$ cat src/rtl/muldiv_pkg.sv
// Shared definitions for the RV32M multiply/divide unit: operation codes,
// FSM encoding and the conditional two's-complement helpers.
package muldiv_pkg;

   localparam logic [6:0] OPCODE_OP     = 7'b0110011;
   localparam logic [6:0] FUNCT7_MULDIV = 7'b0000001;

   localparam logic [2:0] F3_MUL    = 3'b000;
   localparam logic [2:0] F3_MULH   = 3'b001;
   localparam logic [2:0] F3_MULHSU = 3'b010;
   localparam logic [2:0] F3_MULHU  = 3'b011;
   localparam logic [2:0] F3_DIV    = 3'b100;
   localparam logic [2:0] F3_DIVU   = 3'b101;
   localparam logic [2:0] F3_REM    = 3'b110;
   localparam logic [2:0] F3_REMU   = 3'b111;

   typedef enum logic [1:0] {
      S_IDLE = 2'd0,
      S_CALC = 2'd1,
      S_DONE = 2'd2
   } state_t;

   function automatic logic [31:0] neg32(input logic c, input logic [31:0] v);
      return c ? (~v + 32'd1) : v;
   endfunction

   function automatic logic [63:0] neg64(input logic c, input logic [63:0] v);
      return c ? (~v + 64'd1) : v;
   endfunction

endpackage

$ cat src/rtl/muldiv_if.sv
// Request/response bundle between control and the multiply/divide unit.
// start is sampled only while busy is low; result_valid is a single-cycle write strobe.
interface muldiv_if
   import muldiv_pkg::*;
#(
   parameter int XLEN = 32
);
   logic            start;
   logic [2:0]      funct3;
   logic [XLEN-1:0] op_a;
   logic [XLEN-1:0] op_b;
   logic [4:0]      rd_in;
   logic            busy;
   logic            result_valid;
   logic [XLEN-1:0] result;
   logic [4:0]      result_rd;
   state_t          dbg_state;

   modport master (
      output start, funct3, op_a, op_b, rd_in,
      input  busy, result_valid, result, result_rd, dbg_state
   );

   modport slave (
      input  start, funct3, op_a, op_b, rd_in,
      output busy, result_valid, result, result_rd, dbg_state
   );
endinterface

$ cat src/rtl/muldiv_unit.sv
// Iterative RV32M execute unit: radix-2 shift-add multiply and restoring divide
// on operand magnitudes sharing one 64-bit work register, with sign fix-up at the end.
module muldiv_unit
   import muldiv_pkg::*;
#(
   parameter int XLEN      = 32,
   parameter bit EARLY_OUT = 1'b1
) (
   input logic     clk,
   input logic     reset,
   muldiv_if.slave bus
);

   state_t            state;
   logic [4:0]        counter;
   logic [2:0]        op;
   logic [4:0]        rd_q;
   logic              sign_a;
   logic              sign_b;
   logic [XLEN-1:0]   opnd;
   logic [2*XLEN-1:0] work;
   logic              spec_hit;
   logic [XLEN-1:0]   spec_val;

   logic              a_signed, b_signed, s_a, s_b;
   logic              div_zero, sovf, special;
   logic [XLEN-1:0]   mag_a, mag_b, special_res;
   logic [XLEN:0]     sum;
   logic [2*XLEN:0]   shifted;
   logic [XLEN:0]     diff;
   logic [2*XLEN-1:0] work_next, prod;
   logic [XLEN-1:0]   quo, rem, fix_res;

   assign bus.busy      = (state != S_IDLE);
   assign bus.dbg_state = state;

   always_comb begin
      a_signed = (bus.funct3 == F3_MULH) || (bus.funct3 == F3_MULHSU) ||
                 (bus.funct3 == F3_DIV)  || (bus.funct3 == F3_REM);
      b_signed = (bus.funct3 == F3_MULH) || (bus.funct3 == F3_DIV) ||
                 (bus.funct3 == F3_REM);
      s_a      = a_signed & bus.op_a[XLEN-1];
      s_b      = b_signed & bus.op_b[XLEN-1];
      mag_a    = neg32(s_a, bus.op_a);
      mag_b    = neg32(s_b, bus.op_b);
      div_zero = bus.funct3[2] && (bus.op_b == '0);
      // funct3[0]==0 selects the signed divide forms (DIV, REM)
      sovf     = bus.funct3[2] && !bus.funct3[0] &&
                 (bus.op_a == {1'b1, {(XLEN-1){1'b0}}}) && (bus.op_b == '1);
      special  = div_zero || sovf;
      if (div_zero)
         special_res = bus.funct3[1] ? bus.op_a : '1;
      else
         special_res = bus.funct3[1] ? '0 : {1'b1, {(XLEN-1){1'b0}}};
   end

   always_comb begin
      sum     = {1'b0, work[2*XLEN-1:XLEN]} + {1'b0, opnd};
      shifted = {work, 1'b0};
      diff    = shifted[2*XLEN:XLEN] - {1'b0, opnd};
      if (op[2]) begin
         // Keep the trial subtraction only when it did not borrow
         work_next = diff[XLEN] ? shifted[2*XLEN-1:0]
                                : {diff[XLEN-1:0], shifted[XLEN-1:1], 1'b1};
      end else begin
         work_next = work[0] ? {sum, work[XLEN-1:1]} : {1'b0, work[2*XLEN-1:1]};
      end
      prod = neg64(sign_a ^ sign_b, work_next);
      quo  = neg32(sign_a ^ sign_b, work_next[XLEN-1:0]);
      rem  = neg32(sign_a, work_next[2*XLEN-1:XLEN]);
      case (op)
         F3_MUL:                        fix_res = prod[XLEN-1:0];
         F3_MULH, F3_MULHSU, F3_MULHU:  fix_res = prod[2*XLEN-1:XLEN];
         F3_DIV, F3_DIVU:               fix_res = quo;
         default:                       fix_res = rem;
      endcase
   end

   always_ff @(posedge clk or negedge reset) begin
      if (!reset) begin
         state            <= S_IDLE;
         counter          <= '0;
         op               <= '0;
         rd_q             <= '0;
         sign_a           <= 1'b0;
         sign_b           <= 1'b0;
         opnd             <= '0;
         work             <= '0;
         spec_hit         <= 1'b0;
         spec_val         <= '0;
         bus.result_valid <= 1'b0;
         bus.result       <= '0;
         bus.result_rd    <= '0;
      end else begin
         // The write strobe fires in the cycle after DONE, as the unit returns to IDLE
         bus.result_valid <= (state == S_DONE);
         case (state)
            S_IDLE: begin
               if (bus.start) begin
                  op       <= bus.funct3;
                  rd_q     <= bus.rd_in;
                  sign_a   <= s_a;
                  sign_b   <= s_b;
                  opnd     <= bus.funct3[2] ? mag_b : mag_a;
                  work     <= {{XLEN{1'b0}}, (bus.funct3[2] ? mag_a : mag_b)};
                  counter  <= '0;
                  spec_hit <= special;
                  spec_val <= special_res;
                  if (EARLY_OUT && special) begin
                     state         <= S_DONE;
                     bus.result    <= special_res;
                     bus.result_rd <= bus.rd_in;
                  end else begin
                     state <= S_CALC;
                  end
               end
            end
            S_CALC: begin
               work    <= work_next;
               counter <= counter + 5'd1;
               if (counter == 5'd31) begin
                  state         <= S_DONE;
                  bus.result    <= spec_hit ? spec_val : fix_res;
                  bus.result_rd <= rd_q;
               end
            end
            S_DONE:  state <= S_IDLE;
            default: state <= S_IDLE;
         endcase
      end
   end

endmodule
$ cat src/flat_wrapper.sv
// flat-port wrapper written by rule: the top's interface ports become plain ports
module muldiv_unit_flat import muldiv_pkg::*;
#(
   parameter int XLEN      = 32,
   parameter bit EARLY_OUT = 1'b1
)
  (clk, reset, bus_start, bus_funct3, bus_op_a, bus_op_b, bus_rd_in, bus_busy, bus_result_valid, bus_result, bus_result_rd, bus_dbg_state);
  muldiv_if #(.XLEN(XLEN)) bus_i ();
  input logic clk;
  input logic reset;
  input wire logic [$bits(bus_i.start)-1:0] bus_start;
  input wire logic [$bits(bus_i.funct3)-1:0] bus_funct3;
  input wire logic [$bits(bus_i.op_a)-1:0] bus_op_a;
  input wire logic [$bits(bus_i.op_b)-1:0] bus_op_b;
  input wire logic [$bits(bus_i.rd_in)-1:0] bus_rd_in;
  output wire logic [$bits(bus_i.busy)-1:0] bus_busy;
  output wire logic [$bits(bus_i.result_valid)-1:0] bus_result_valid;
  output wire logic [$bits(bus_i.result)-1:0] bus_result;
  output wire logic [$bits(bus_i.result_rd)-1:0] bus_result_rd;
  output wire logic [$bits(bus_i.dbg_state)-1:0] bus_dbg_state;
  assign bus_i.start = bus_start;
  assign bus_i.funct3 = bus_funct3;
  assign bus_i.op_a = bus_op_a;
  assign bus_i.op_b = bus_op_b;
  assign bus_i.rd_in = bus_rd_in;
  assign bus_busy = bus_i.busy;
  assign bus_result_valid = bus_i.result_valid;
  assign bus_result = bus_i.result;
  assign bus_result_rd = bus_i.result_rd;
  assign bus_dbg_state = bus_i.dbg_state;
  muldiv_unit #(.XLEN(XLEN), .EARLY_OUT(EARLY_OUT)) u_core (.clk(clk), .reset(reset), .bus(bus_i));
endmodule
$ cat config.mk
export PLATFORM = asap7
export DESIGN_NAME = muldiv_unit_flat
export DESIGN_NICKNAME = d
export VERILOG_FILES = /design/src/rtl/muldiv_pkg.sv /design/src/rtl/muldiv_if.sv /design/src/rtl/muldiv_unit.sv /design/src/flat_wrapper.sv
export SDC_FILE = /design/constraint.sdc
export NUM_CORES = 1
export LEC_CHECK = 0
export BUFFER_PORTS_ARGS = -buffer_cell BUFx2_ASAP7_75t_R
export CORE_MARGIN = 0.5
export CORE_UTILIZATION = 38
export CORNER = TC
export CTS_CLUSTER_DIAMETER = 10
export DETAILED_ROUTE_END_ITERATION = 8
export PLACE_DENSITY = 0.55
export SYNTH_ARGS = -nofsm -noshare
export SYNTH_HDL_FRONTEND = slang
export SYNTH_SLANG_ARGS = --single-unit
$ cat constraint.sdc
# times in ps, capacitances in fF
create_clock -name clk -period 890 [get_ports clk]
set_input_delay 44.5 -clock clk [delete_from_list [all_inputs] [get_ports clk]]
set_output_delay 44.5 -clock clk [all_outputs]
set_load 10 [all_outputs]
==> results.md, run 1 <==
- Outcome: finished, final reports clean
- Worst-case vdd ir drop: 2660 uV
- H-tree depth: 4
- Syn Area/Cell: 0.122 sq um
- Max_cap viols: 0
- Asr flop ratio synth: 100%
- First-pass GRT wire length: 15.1 mm
- Critical Path End Type: flip-flop
- Hold WS: 2.89 ps
- R2R Setup Slk: 70 ps
- Routed WL: 10.6 mm
- HPWL after DPL: 8.13 mm
- Skew final: 8.75 ps
- Hold Vio Cnt, Final: 0
- Row count: 108
- CTS clk-pin slew, worst paths: 16 ps
- Starting Density: 38.2%
- Die Area: 916 sq um
- Die span in x: 30.3 microns
- Vias: 28000
- Fmax: 1220 MHz
- Drc violations: 0
- Grt total ovfl: 0
- Routed Antenna Nets: 0
- Area growth from synthesis to layout: 6.98%
- Setup_tns: 0 ps
- Netlist Area Pre-Place: 326 sq um
- Clock Tree Buf Depth: 2
- Post-synth top area cell: DFFASRHQNx1
- Cells after synthesis: 2663
- GR Util All Layers: 13.5%
- Worst Hold Class: input pin to async pin
- P per Cell Area: 10900 mW/mm^2
- Top Ports: 116
- CTS tree: done
- Routed vias/inst: 8.98
- Unrepaired setup endpoints after global routing: no
- CTS Buf Count: 17
- Final slew viol count: 0
- R2r endpoint: u_core.bus.result[30]$_DFFE_PN0P_
- Setup CP Type: flip-flop to flip-flop
- Worst Setup Start Kind: flip-flop
- Die Span Y: 30.3 microns
- 1st-pass router iterations: 4
- Final setup vio count: 0
- P_leak: 258 nW
- Crit share post-route: 92.1%
- CORE AREA: 852 sq um
- Slew margin rel.: 13.3%
- Share of the synthesized area in the top cell type: 21.4%
- Postcts setup bufs: 0
- Reg2Reg Depth: 15
- Initial DRC count: 720
- Synthesis Warnings: 1
- Data arrival, critical path: 894 ps
- Fillers: 4333
- Largest net degree at the start of global routing: 107
- Antenna diodes: 0
- Nets: 2908
- Post-route insts no fill: 3115
- Dominant register cell in the synthesized netlist: DFFASRHQNx1
- Post-synthesis register bit count: 184
- Share of layout cells above drive strength 1: 40.2%
- Worst-Skew Late Latency: 86 ps
- CP max FO: 27
- Clock sink total: 184
- Yosys cell types: 45
- Worst slew pin tran: 277 ps
- Worst Setup SP: u_core.work[53]$_DFFE_PN0P_
- Placed insts: 3065
- Clock period minus worst slack: 820 ps
- Worst r2r src: u_core.work[53]$_DFFE_PN0P_
- Seq/Total Area, Yosys: 21.4%
- Root buffer cell: BUFx8
- Gpl congestion: 0.610
- Mean routed wirelength per cell: 3.41 microns
- Area contributors post-synth: DFFASRHQNx1, XNOR2x2, AO21x1, AND2x2, BUFx2
- Vias in the first global route: 23900
- Port-buffer cells: 115
- Critical Path RT: 964 ps
- Resized cells post-CTS: 0
-- final cells by class --
type	count	area, sq um	share of cell area (%)
Tie cell	184	8.05	2.31
Sequential cell	184	69.8	20.0
Multi-Input combinational cell	2094	233	66.8
Inverter	165	7.26	2.08
Clock inverter	15	2.61	0.749
Clock buffer	17	5.31	1.52
Tap cell	271	7.90	2.27
Timing Repair Buffer	185	14.9	4.28
-- registers in the layout (all words and copies together) (netlist names), 3 cells and up --
name	cells
u_core.bus.result_rd	5
u_core.opnd	32
u_core.spec_val	32
u_core.bus.result	32
u_core.op	3
u_core.work	64
u_core.rd_q	5
u_core.counter	5
-- worst max-delay path, cell delays in order, from the launching register on --
cell and delay, ps:
DFFASRHQNx1 98, INVx1 48, OA211x2 52, AO21x1 30
AO221x1 45, AOI211x1 38, OA21x2 73, XNOR2x2 81
AO32x1 53, OR3x1 57, AND5x1 52, AND3x1 29
AO21x1 28, AO22x1 28, OR4x1 37, OA211x2 36
-- synth_stat cells, types with 15 or more instances --
master and number:
OA22x2 18, AOI21x1 69, XNOR2x2 193, DFFASRHQNx1 184
OR5x1 15, MAJx2 33, OR4x1 39, AND4x1 62
XOR2x2 51, BUFx2 217, OAI22x1 34, NOR2x1 73
OA211x2 135, AO221x1 47, OAI21x1 59, OR3x1 100
AND2x2 235, AO32x1 41, AND3x1 96, AO21x1 269
INVx1 164, AND5x1 26, OA21x2 138, NAND2x1 166
OR2x2 77, NOR3x1 15, OA31x2 15
-- through the flow --
stage	setup slack (ps)	utilization, %	cell area, sq um	total power, mW
after floorplan	184	-	334	3.06
after global placement	102	39.8	339	3.46
after detailed placement	95.5	39.8	339	3.48
after CTS	96.7	40.8	348	3.76
after global routing	53.3	40.9	348	3.90
final	70.0	40.9	348	3.79
-- layout by cell type (no fill, tap or decap), types with 5 or more instances in the layout --
cell type,netlist,routed
AO21x1,269,269
AND2x2,235,235
XNOR2x2,193,193
DFFASRHQNx1,184,184
TIEHIx1,1,184
NAND2x1,166,166
INVx1,164,163
OA21x2,138,138
OA211x2,135,135
BUFx2,217,130
OR3x1,100,100
AND3x1,96,96
OR2x2,77,77
NOR2x1,73,73
AOI21x1,69,69
AND4x1,62,62
OAI21x1,59,59
XOR2x2,51,51
BUFx3,1,50
AO221x1,47,46
AO32x1,41,41
OR4x1,39,39
OAI22x1,34,34
MAJx2,33,33
AND5x1,26,26
OA22x2,18,18
BUFx16f,0,16
OR5x1,15,15
OA31x2,15,15
NOR3x1,15,15
NAND3x1,14,14
AO22x1,13,13
AOI211x1,13,13
AOI22x1,10,10
AOI221x1,9,9
AO211x2,7,7
INVx8,0,6
AO31x2,5,5
INVx5,0,5
-- per-layer routing --
metal  vias to the layer above  wire [microns]  track usage, %
M7                           -               0               0
M6                           0               6               0
M5                           2             212            2.18
M4                         187            1150            3.87
M3                        2046            5330            28.4
M2                       16000            3910            31.0
M1                        9725               -               -
-- how the worst max path moves through the flow --
stage,end,cells past startpoint
finish,u_core.bus.result[30]$_DFFE_PN0P_,15
floorplan,u_core.bus.result[19]$_DFFE_PN0P_,20
global route,u_core.bus.result[30]$_DFFE_PN0P_,15
CTS,u_core.bus.result[26]$_DFFE_PN0P_,15
global placement,u_core.bus.result[30]$_DFFE_PN0P_,17
detailed placement,u_core.bus.result[30]$_DFFE_PN0P_,17
-- cell families after synthesis --
kind of cell	share of synthesized area [%]
AND/OR/NAND/NOR	26.2
AO/OA/AOI/OAI	31.8
flip-flops	21.4
other	0.0134
XOR/XNOR	12.0
buffers and inverters	7.15
adder cells (fa/ha/maj)	1.46
-- what timing repair did --
item,CTS,global route
endpoints found under the setup margin,0,0
hold endpoints to repair,65,0
hold buffers,17,0
-- power by group --
part           total [mW]  leakage, nW  internal (mW)  switching (mW)
logic                2.98          216           1.36            1.62
clock network       0.274         11.2          0.142           0.132
registers           0.536         30.8          0.379           0.157
total                3.79          258           1.88            1.91
Note: power is estimated with default switching activity, not from simulation.
==> run 2, diff against run 1 <==
--- a/config.mk
+++ b/config.mk
@@ -9,9 +9,11 @@
 export CORE_MARGIN = 0.5
 export CORE_UTILIZATION = 38
 export CORNER = TC
-export CTS_CLUSTER_DIAMETER = 10
+export CTS_BUF_LIST = BUFx16f_ASAP7_75t_R
+export CTS_CLUSTER_DIAMETER = 8
 export DETAILED_ROUTE_END_ITERATION = 8
 export PLACE_DENSITY = 0.55
+export REMOVE_ABC_BUFFERS = 1
 export SYNTH_ARGS = -nofsm -noshare
 export SYNTH_HDL_FRONTEND = slang
 export SYNTH_SLANG_ARGS = --single-unit
==> run 2 against run 1 <==
- first-iteration DRC count is 1.7% lower
- power is 1.0% lower
- non-clock buffer count is 9 lower
- worst hold slack better by 7.3 ps
- critical path depth stayed put
- global-route usage is 0.45 points lower
- routed wire length is 3.6% lower
- core utilization is 0.20 points lower
- clock skew is 0.76 ps lower
- final area is 0.49% lower
- largest cell class unchanged
- largest power group unchanged
==> results.md, run 2 (synthesized netlist as in run 1, its figures left out) <==
- Worst slew pin tran: 266 ps (was 277 ps)
- Crit share post-route: 90.7% (was 92.1%)
- First-pass GRT wire length: 14.7 mm (was 15.1 mm)
- Most frequent cells in the layout: AO21x1, AND2x2, XNOR2x2 (unchanged)
- Fmax: 1240 MHz (was 1220 MHz)
- Drc violations: 0 (unchanged)
- Routed Antenna Nets: 0 (unchanged)
- GR Util M2: 31.0% (about the same)
- Critical Path End Type: flip-flop (unchanged)
- H-tree depth: 4 (unchanged)
- Critical Path RT: 937 ps (was 964 ps)
- Worst-case vdd ir drop: 2820 uV (was 2660 uV)
- Post-route insts no fill: 3106 (was 3115)
- Initial DRC count: 708 (was 720)
- HPWL after DPL: 7.71 mm (was 8.13 mm)
- Util after Layout: 40.7% (was 40.9%)
- CTS Buf Count: 17 (unchanged)
- Final worst slack: 82.9 ps (was 70.0 ps)
- Setup_tns: 0 ps (unchanged)
- Final setup vio count: 0 (unchanged)
- Share of layout cells above drive strength 1: 39.9% (was 40.2%)
- Vias in the first global route: 23800 (was 23900)
- GR Util M3: 27.3% (was 28.4%)
- Clock period minus worst slack: 807 ps (was 820 ps)
- Outcome: finished, final reports clean (unchanged)
- Most common cell after layout, fill and taps aside: AO21x1 (unchanged)
- Worst-Skew Late Latency: 69 ps (was 86 ps)
- Setup CP Type: flip-flop to flip-flop (unchanged)
- Die Area: 916 sq um (unchanged)
- Placed insts: 3067 (was 3065)
- Clock Tree Buf Depth: 2 (unchanged)
- Row count: 108 (unchanged)
- Max_cap viols: 0 (unchanged)
- CTS clk-pin slew, worst paths: 15 ps (was 16 ps)
- CP max FO: 27 (unchanged)
- Largest net degree at the start of global routing: 86 (was 107)
- Busiest grt layer: M2 (unchanged)
- Gpl congestion: 0.617 (was 0.610)
- Antenna diodes: 0 (unchanged)
- CORE AREA: 852 sq um (unchanged)
- Data arrival, critical path: 854 ps (was 894 ps)
- CTS tree: done (unchanged)
- Fillers: 4414 (was 4333)
- Port-buffer cells: 115 (unchanged)
- Die span in x: 30.3 microns (unchanged)
- Slew margin rel.: 16.8% (was 13.3%)
- Setup WS pre-CTS: 99.8 ps (was 95.5 ps)
- Starting Density: 38.2% (unchanged)
- Worst Hold Class: input pin to flip-flop (was input pin to async pin)
- Die Span Y: 30.3 microns (unchanged)
- Largest register by flop count: u_core.work (unchanged)
- Vias: 27800 (was 28000)
- Final slew viol count: 0 (unchanged)
- Unrepaired setup endpoints after global routing: no (unchanged)
- P_leak: 256 nW (was 258 nW)
- Mean routed wirelength per cell: 3.29 microns (was 3.41 microns)
- Max reg flops: 64 (unchanged)
- Grt total ovfl: 0 (unchanged)
- Postcts setup bufs: 0 (unchanged)
- 1st-pass router iterations: 4 (unchanged)
- Hold Vio Cnt, Final: 0 (unchanged)
- Nets: 2899 (was 2908)
- GR Util All Layers: 13.1% (was 13.5%)
- Routed vias/inst: 8.93 (was 8.98)
- Top Ports: 116 (unchanged)
- Routed WL: 10.2 mm (was 10.6 mm)
- Worst Setup Start Kind: flip-flop (unchanged)
- Routing usage on M4: 2.80% (was 3.87%)
- Area growth from synthesis to layout: 6.45% (was 6.98%)
- Clock sink total: 184 (unchanged)
- Resized cells post-CTS: 0 (unchanged)
- Skew final: 7.99 ps (was 8.75 ps)
- Root buffer cell: BUFx16f (was BUFx8)
- P per Cell Area: 10800 mW/mm^2 (was 10900 mW/mm^2)
## run 2: cell count changes in the layout (fill, tap and decap cells not counted), sizes merged
| cell | before | now |
|---|---|---|
| BUF | 202 | 193 |
| INV | 177 | 178 |
| CKINVDC | 3 | 2 |
## run 2: layout make-up
cell class                 instances  area, sq um  area share, %
tap                              271         7.90           2.28
sequential                       184         69.8           20.1
clock buffer                      17         5.45           1.57
clock inverter                    15         1.68          0.484
inverter                         165         7.26           2.09
timing repair buffer             176         14.0           4.03
multi-input combinational       2094          233           67.1
tie                              184         8.05           2.32
## run 2: repair_timing
item	4_1_cts	5_1_grt
hold buffers	6	1
endpoints found under the setup margin	0	0
endpoints found under the hold margin	31	2
## run 2: worst max-delay path, cell delays in order (launching register included)
cell and delay (ps):
DFFASRHQNx1 96, INVx1 42, AO211x2 45, AND4x1 34, AOI221x1 43, NAND2x1 48, OA21x2 67, XNOR2x2 82
OA222x2 62, AND4x1 43, AND5x1 61, AND5x1 53, AO31x2 25, XOR2x2 24, AO221x1 27, AO21x1 19
## run 2: path summary, 6_finish.rpt
kind,start,to,slack [ps],cells past startpoint
max reg2reg,u_core.opnd[13]$_DFFE_PN0P_,u_core.bus.result[28]$_DFFE_PN0P_,83,15
min,bus_funct3[0],u_core.op[0]$_DFFE_PN0P_,10,2
min reg2reg,u_core.bus.result[4]$_DFFE_PN0P_,u_core.bus.result[4]$_DFFE_PN0P_,57,1
max,u_core.opnd[13]$_DFFE_PN0P_,u_core.bus.result[28]$_DFFE_PN0P_,83,15
min in group asynchronous,reset,u_core.rd_q[2]$_DFFE_PN0P_,14,3
max in group asynchronous,reset,u_core.op[1]$_DFFE_PN0P_,695,4
## run 2: metrics by stage
step	area, sq um	hold slack [ps]	total power, mW
after CTS	347	3.72	3.72
after global routing	347	7.52	3.86
after detailed placement	339	57.2	3.45
after global placement	339	55.6	3.44
after floorplan	318	23.3	2.96
final	347	10.2	3.75
## run 2: per-layer routing
layer	wire length, microns	vias up	share of wire (%)
M3	5130	1924	50
M4	948	163	9.3
M7	0	-	0
M6	0	0	0
M1	-	9707	-
M5	207	0	2.0
M2	3950	16000	39
## run 2: power by group
part           switching, mW  internal [mW]
clock network          0.116          0.138
registers              0.155          0.380
logic                   1.60           1.36
total                   1.88           1.88
==> run 3, diff against run 2 <==
--- a/config.mk
+++ b/config.mk
@@ -12,7 +12,7 @@
 export CTS_BUF_LIST = BUFx16f_ASAP7_75t_R
 export CTS_CLUSTER_DIAMETER = 8
 export DETAILED_ROUTE_END_ITERATION = 8
-export PLACE_DENSITY = 0.55
+export PLACE_DENSITY = 0.62
 export REMOVE_ABC_BUFFERS = 1
 export SYNTH_ARGS = -nofsm -noshare
 export SYNTH_HDL_FRONTEND = slang
==> run 3 against run 2 <==
- first-iteration DRC count fell by 3.0%
- die area did not move
- clock power grew 5%
- final cell count fell by 0.35%
- sequential power increased by 1%
- worst hold slack lost 1.1 ps
- power is 0.22% lower
- clock-buffer cell count unchanged
- worst setup slack got worse by 3.6 ps
- sequential share of layout area about the same
- critical path type unchanged
- largest cell class unchanged
- highest routed layer unchanged
==> results.md, run 3 (synthesized netlist as in run 1, its figures left out) <==
- Nets: 2888 (was 2899)
- Max reg flops: 64 (unchanged)
- Skew final: 7.55 ps (was 7.99 ps)
- Row count: 108 (unchanged)
- Final setup vio count: 0 (unchanged)
- Worst Setup Start Kind: flip-flop (unchanged)
- Port-buffer cells: 115 (unchanged)
- Largest net degree at the start of global routing: 112 (was 86)
- Share of layout cells above drive strength 1: 39.7% (was 39.9%)
- Placed insts: 3057 (was 3067)
- Most frequent cells in the layout: AO21x1, AND2x2, XNOR2x2 (unchanged)
- Max_cap viols: 0 (unchanged)
- Die Area: 916 sq um (unchanged)
- Slew margin rel.: 16.3% (was 16.8%)
- Vias in the first global route: 23900 (was 23800)
- H-tree depth: 4 (unchanged)
- Most common cell after layout, fill and taps aside: AO21x1 (unchanged)
- Critical Path End Type: flip-flop (unchanged)
- Gpl congestion: 0.631 (was 0.617)
- Die Span Y: 30.3 microns (unchanged)
- First-pass GRT wire length: 14.3 mm (was 14.7 mm)
- Hold_sp: bus_funct3[0] (unchanged)
- Worst r2r src: u_core.opnd[24]$_DFFE_PN0P_ (was u_core.opnd[13]$_DFFE_PN0P_)
- Worst slew pin tran: 268 ps (was 266 ps)
- Root buffer cell: BUFx16f (unchanged)
- P per Cell Area: 10800 mW/mm^2 (about the same)
- Routed Antenna Nets: 0 (unchanged)
- Vias: 27800 (about the same)
- GR Util All Layers: 12.6% (was 13.1%)
- Crit share post-route: 91.1% (was 90.7%)
- Placed instance area: 338 sq um (was 339 sq um)
- DR WL M3: 5.00 mm (was 5.13 mm)
- Worst-Skew Late Latency: 67 ps (was 69 ps)
- CTS Buf Count: 17 (unchanged)
- Clock sink total: 184 (unchanged)
- CTS clk-pin slew, worst paths: 15 ps (about the same)
- Clock period minus worst slack: 811 ps (was 807 ps)
- Starting Density: 38.2% (unchanged)
- Critical Path RT: 934 ps (was 937 ps)
- Routed WL: 9.90 mm (was 10.2 mm)
- Routed vias/inst: 8.98 (was 8.93)
- CTS tree: done (unchanged)
- 1st-pass router iterations: 6 (was 4)
- Clock Tree Buf Depth: 2 (unchanged)
- Worst Hold Class: input pin to flip-flop (unchanged)
- Grt total ovfl: 0 (unchanged)
- P_leak: 256 nW (about the same)
- Resized cells post-CTS: 0 (unchanged)
- Outcome: finished, final reports clean (unchanged)
- Finished Cell Area: 347 sq um (about the same)
- Area growth from synthesis to layout: 6.48% (was 6.45%)
- Data arrival, critical path: 855 ps (was 854 ps)
- Antenna diodes: 0 (unchanged)
- CP max FO: 18 (was 27)
- Die span in x: 30.3 microns (unchanged)
- Initial DRC count: 687 (was 708)
- Post-route insts no fill: 3095 (was 3106)
- Drc violations: 0 (unchanged)
- HPWL after DPL: 7.45 mm (was 7.71 mm)
- Hold Vio Cnt, Final: 0 (unchanged)
- CORE AREA: 852 sq um (unchanged)
- Worst Setup SP: u_core.opnd[24]$_DFFE_PN0P_ (was u_core.opnd[13]$_DFFE_PN0P_)
- M2 wire length: 3.46 mm (was 3.95 mm)
- Util after Layout: 40.7% (about the same)
- Top Ports: 116 (unchanged)
- Largest register by flop count: u_core.work (unchanged)
- Worst-case vdd ir drop: 3010 uV (was 2820 uV)
- Final slew viol count: 0 (unchanged)
- Setup CP Type: flip-flop to flip-flop (unchanged)
- DR WL M4: 1.20 mm (was 948 microns)
- Postcts setup bufs: 0 (unchanged)
- Fmax: 1230 MHz (was 1240 MHz)
- Mean routed wirelength per cell: 3.20 microns (was 3.29 microns)
- Unrepaired setup endpoints after global routing: no (unchanged)
-- run 3: final cells by class --
| type | count | area [sq um] |
|---|---|---|
| Tie cell | 184 | 8.05 |
| Sequential cell | 184 | 69.8 |
| Timing Repair Buffer | 165 | 13.1 |
| Clock buffer | 17 | 5.45 |
| Fill cell | 4302 | 505 |
| Inverter | 165 | 7.26 |
| Tap cell | 271 | 7.90 |
| Multi-Input combinational cell | 2094 | 233 |
| Clock inverter | 15 | 2.68 |
-- run 3: worst max-delay path, cell delays in order (launching register included) --
cell	delay, ps
DFFASRHQNx1	79
BUFx3	39
XNOR2x2	43
AND4x1	44
AND2x2	29
AND4x1	41
AND2x2	28
AO21x1	69
BUFx3	50
AO21x1	23
OR3x1	51
AND5x1	65
AND5x1	67
AO21x1	43
OA21x2	28
AO221x1	28
AO221x1	33
AO21x1	21
-- run 3: per-layer routing --
metal	global-route usage (%)	part of all wire (%)	vias to the layer above
M6	0	0	0
M3	26.6	51	2254
M1	-	-	9685
M7	0	0	-
M2	28.5	35	15700
M5	2.40	2.4	0
M4	3.35	12	194
-- run 3: final timing paths --
path	endpoint	slack, ps	depth (start not counted)
worst min-delay path	u_core.op[0]$_DFFE_PN0P_	9	2
max in group asynchronous	u_core.work[40]$_DFFE_PN0P_	683	3
min in group asynchronous	u_core.counter[3]$_DFFE_PN0P_	16	2
worst max-delay path	u_core.bus.result[21]$_DFFE_PN0P_	79	17
worst max register to register	u_core.bus.result[21]$_DFFE_PN0P_	79	17
worst min register to register	u_core.bus.result[1]$_DFFE_PN0P_	57	1
-- run 3: stage by stage --
stage	total power [mW]	worst slack [ps]	TNS, ps	hold slack (ps)
after detailed placement	3.42	92.7	0	57.0
after floorplan	2.96	-277	-8341	23.3
after global placement	3.40	103	0	56.2
after global routing	3.84	65.9	0	7.10
final	3.74	79.4	0	9.09
after CTS	3.70	99.8	0	0.182
-- run 3: where the power goes --
part	switching [mW]	leakage, nW	internal, mW
combinational	1.59	214	1.35
clock	0.124	10.8	0.142
sequential	0.162	30.8	0.380
-- run 3: what timing repair did --
action	CTS	global route
hold buffers	5	1
setup endpoints to repair	0	0
endpoints found under the hold margin	5	1
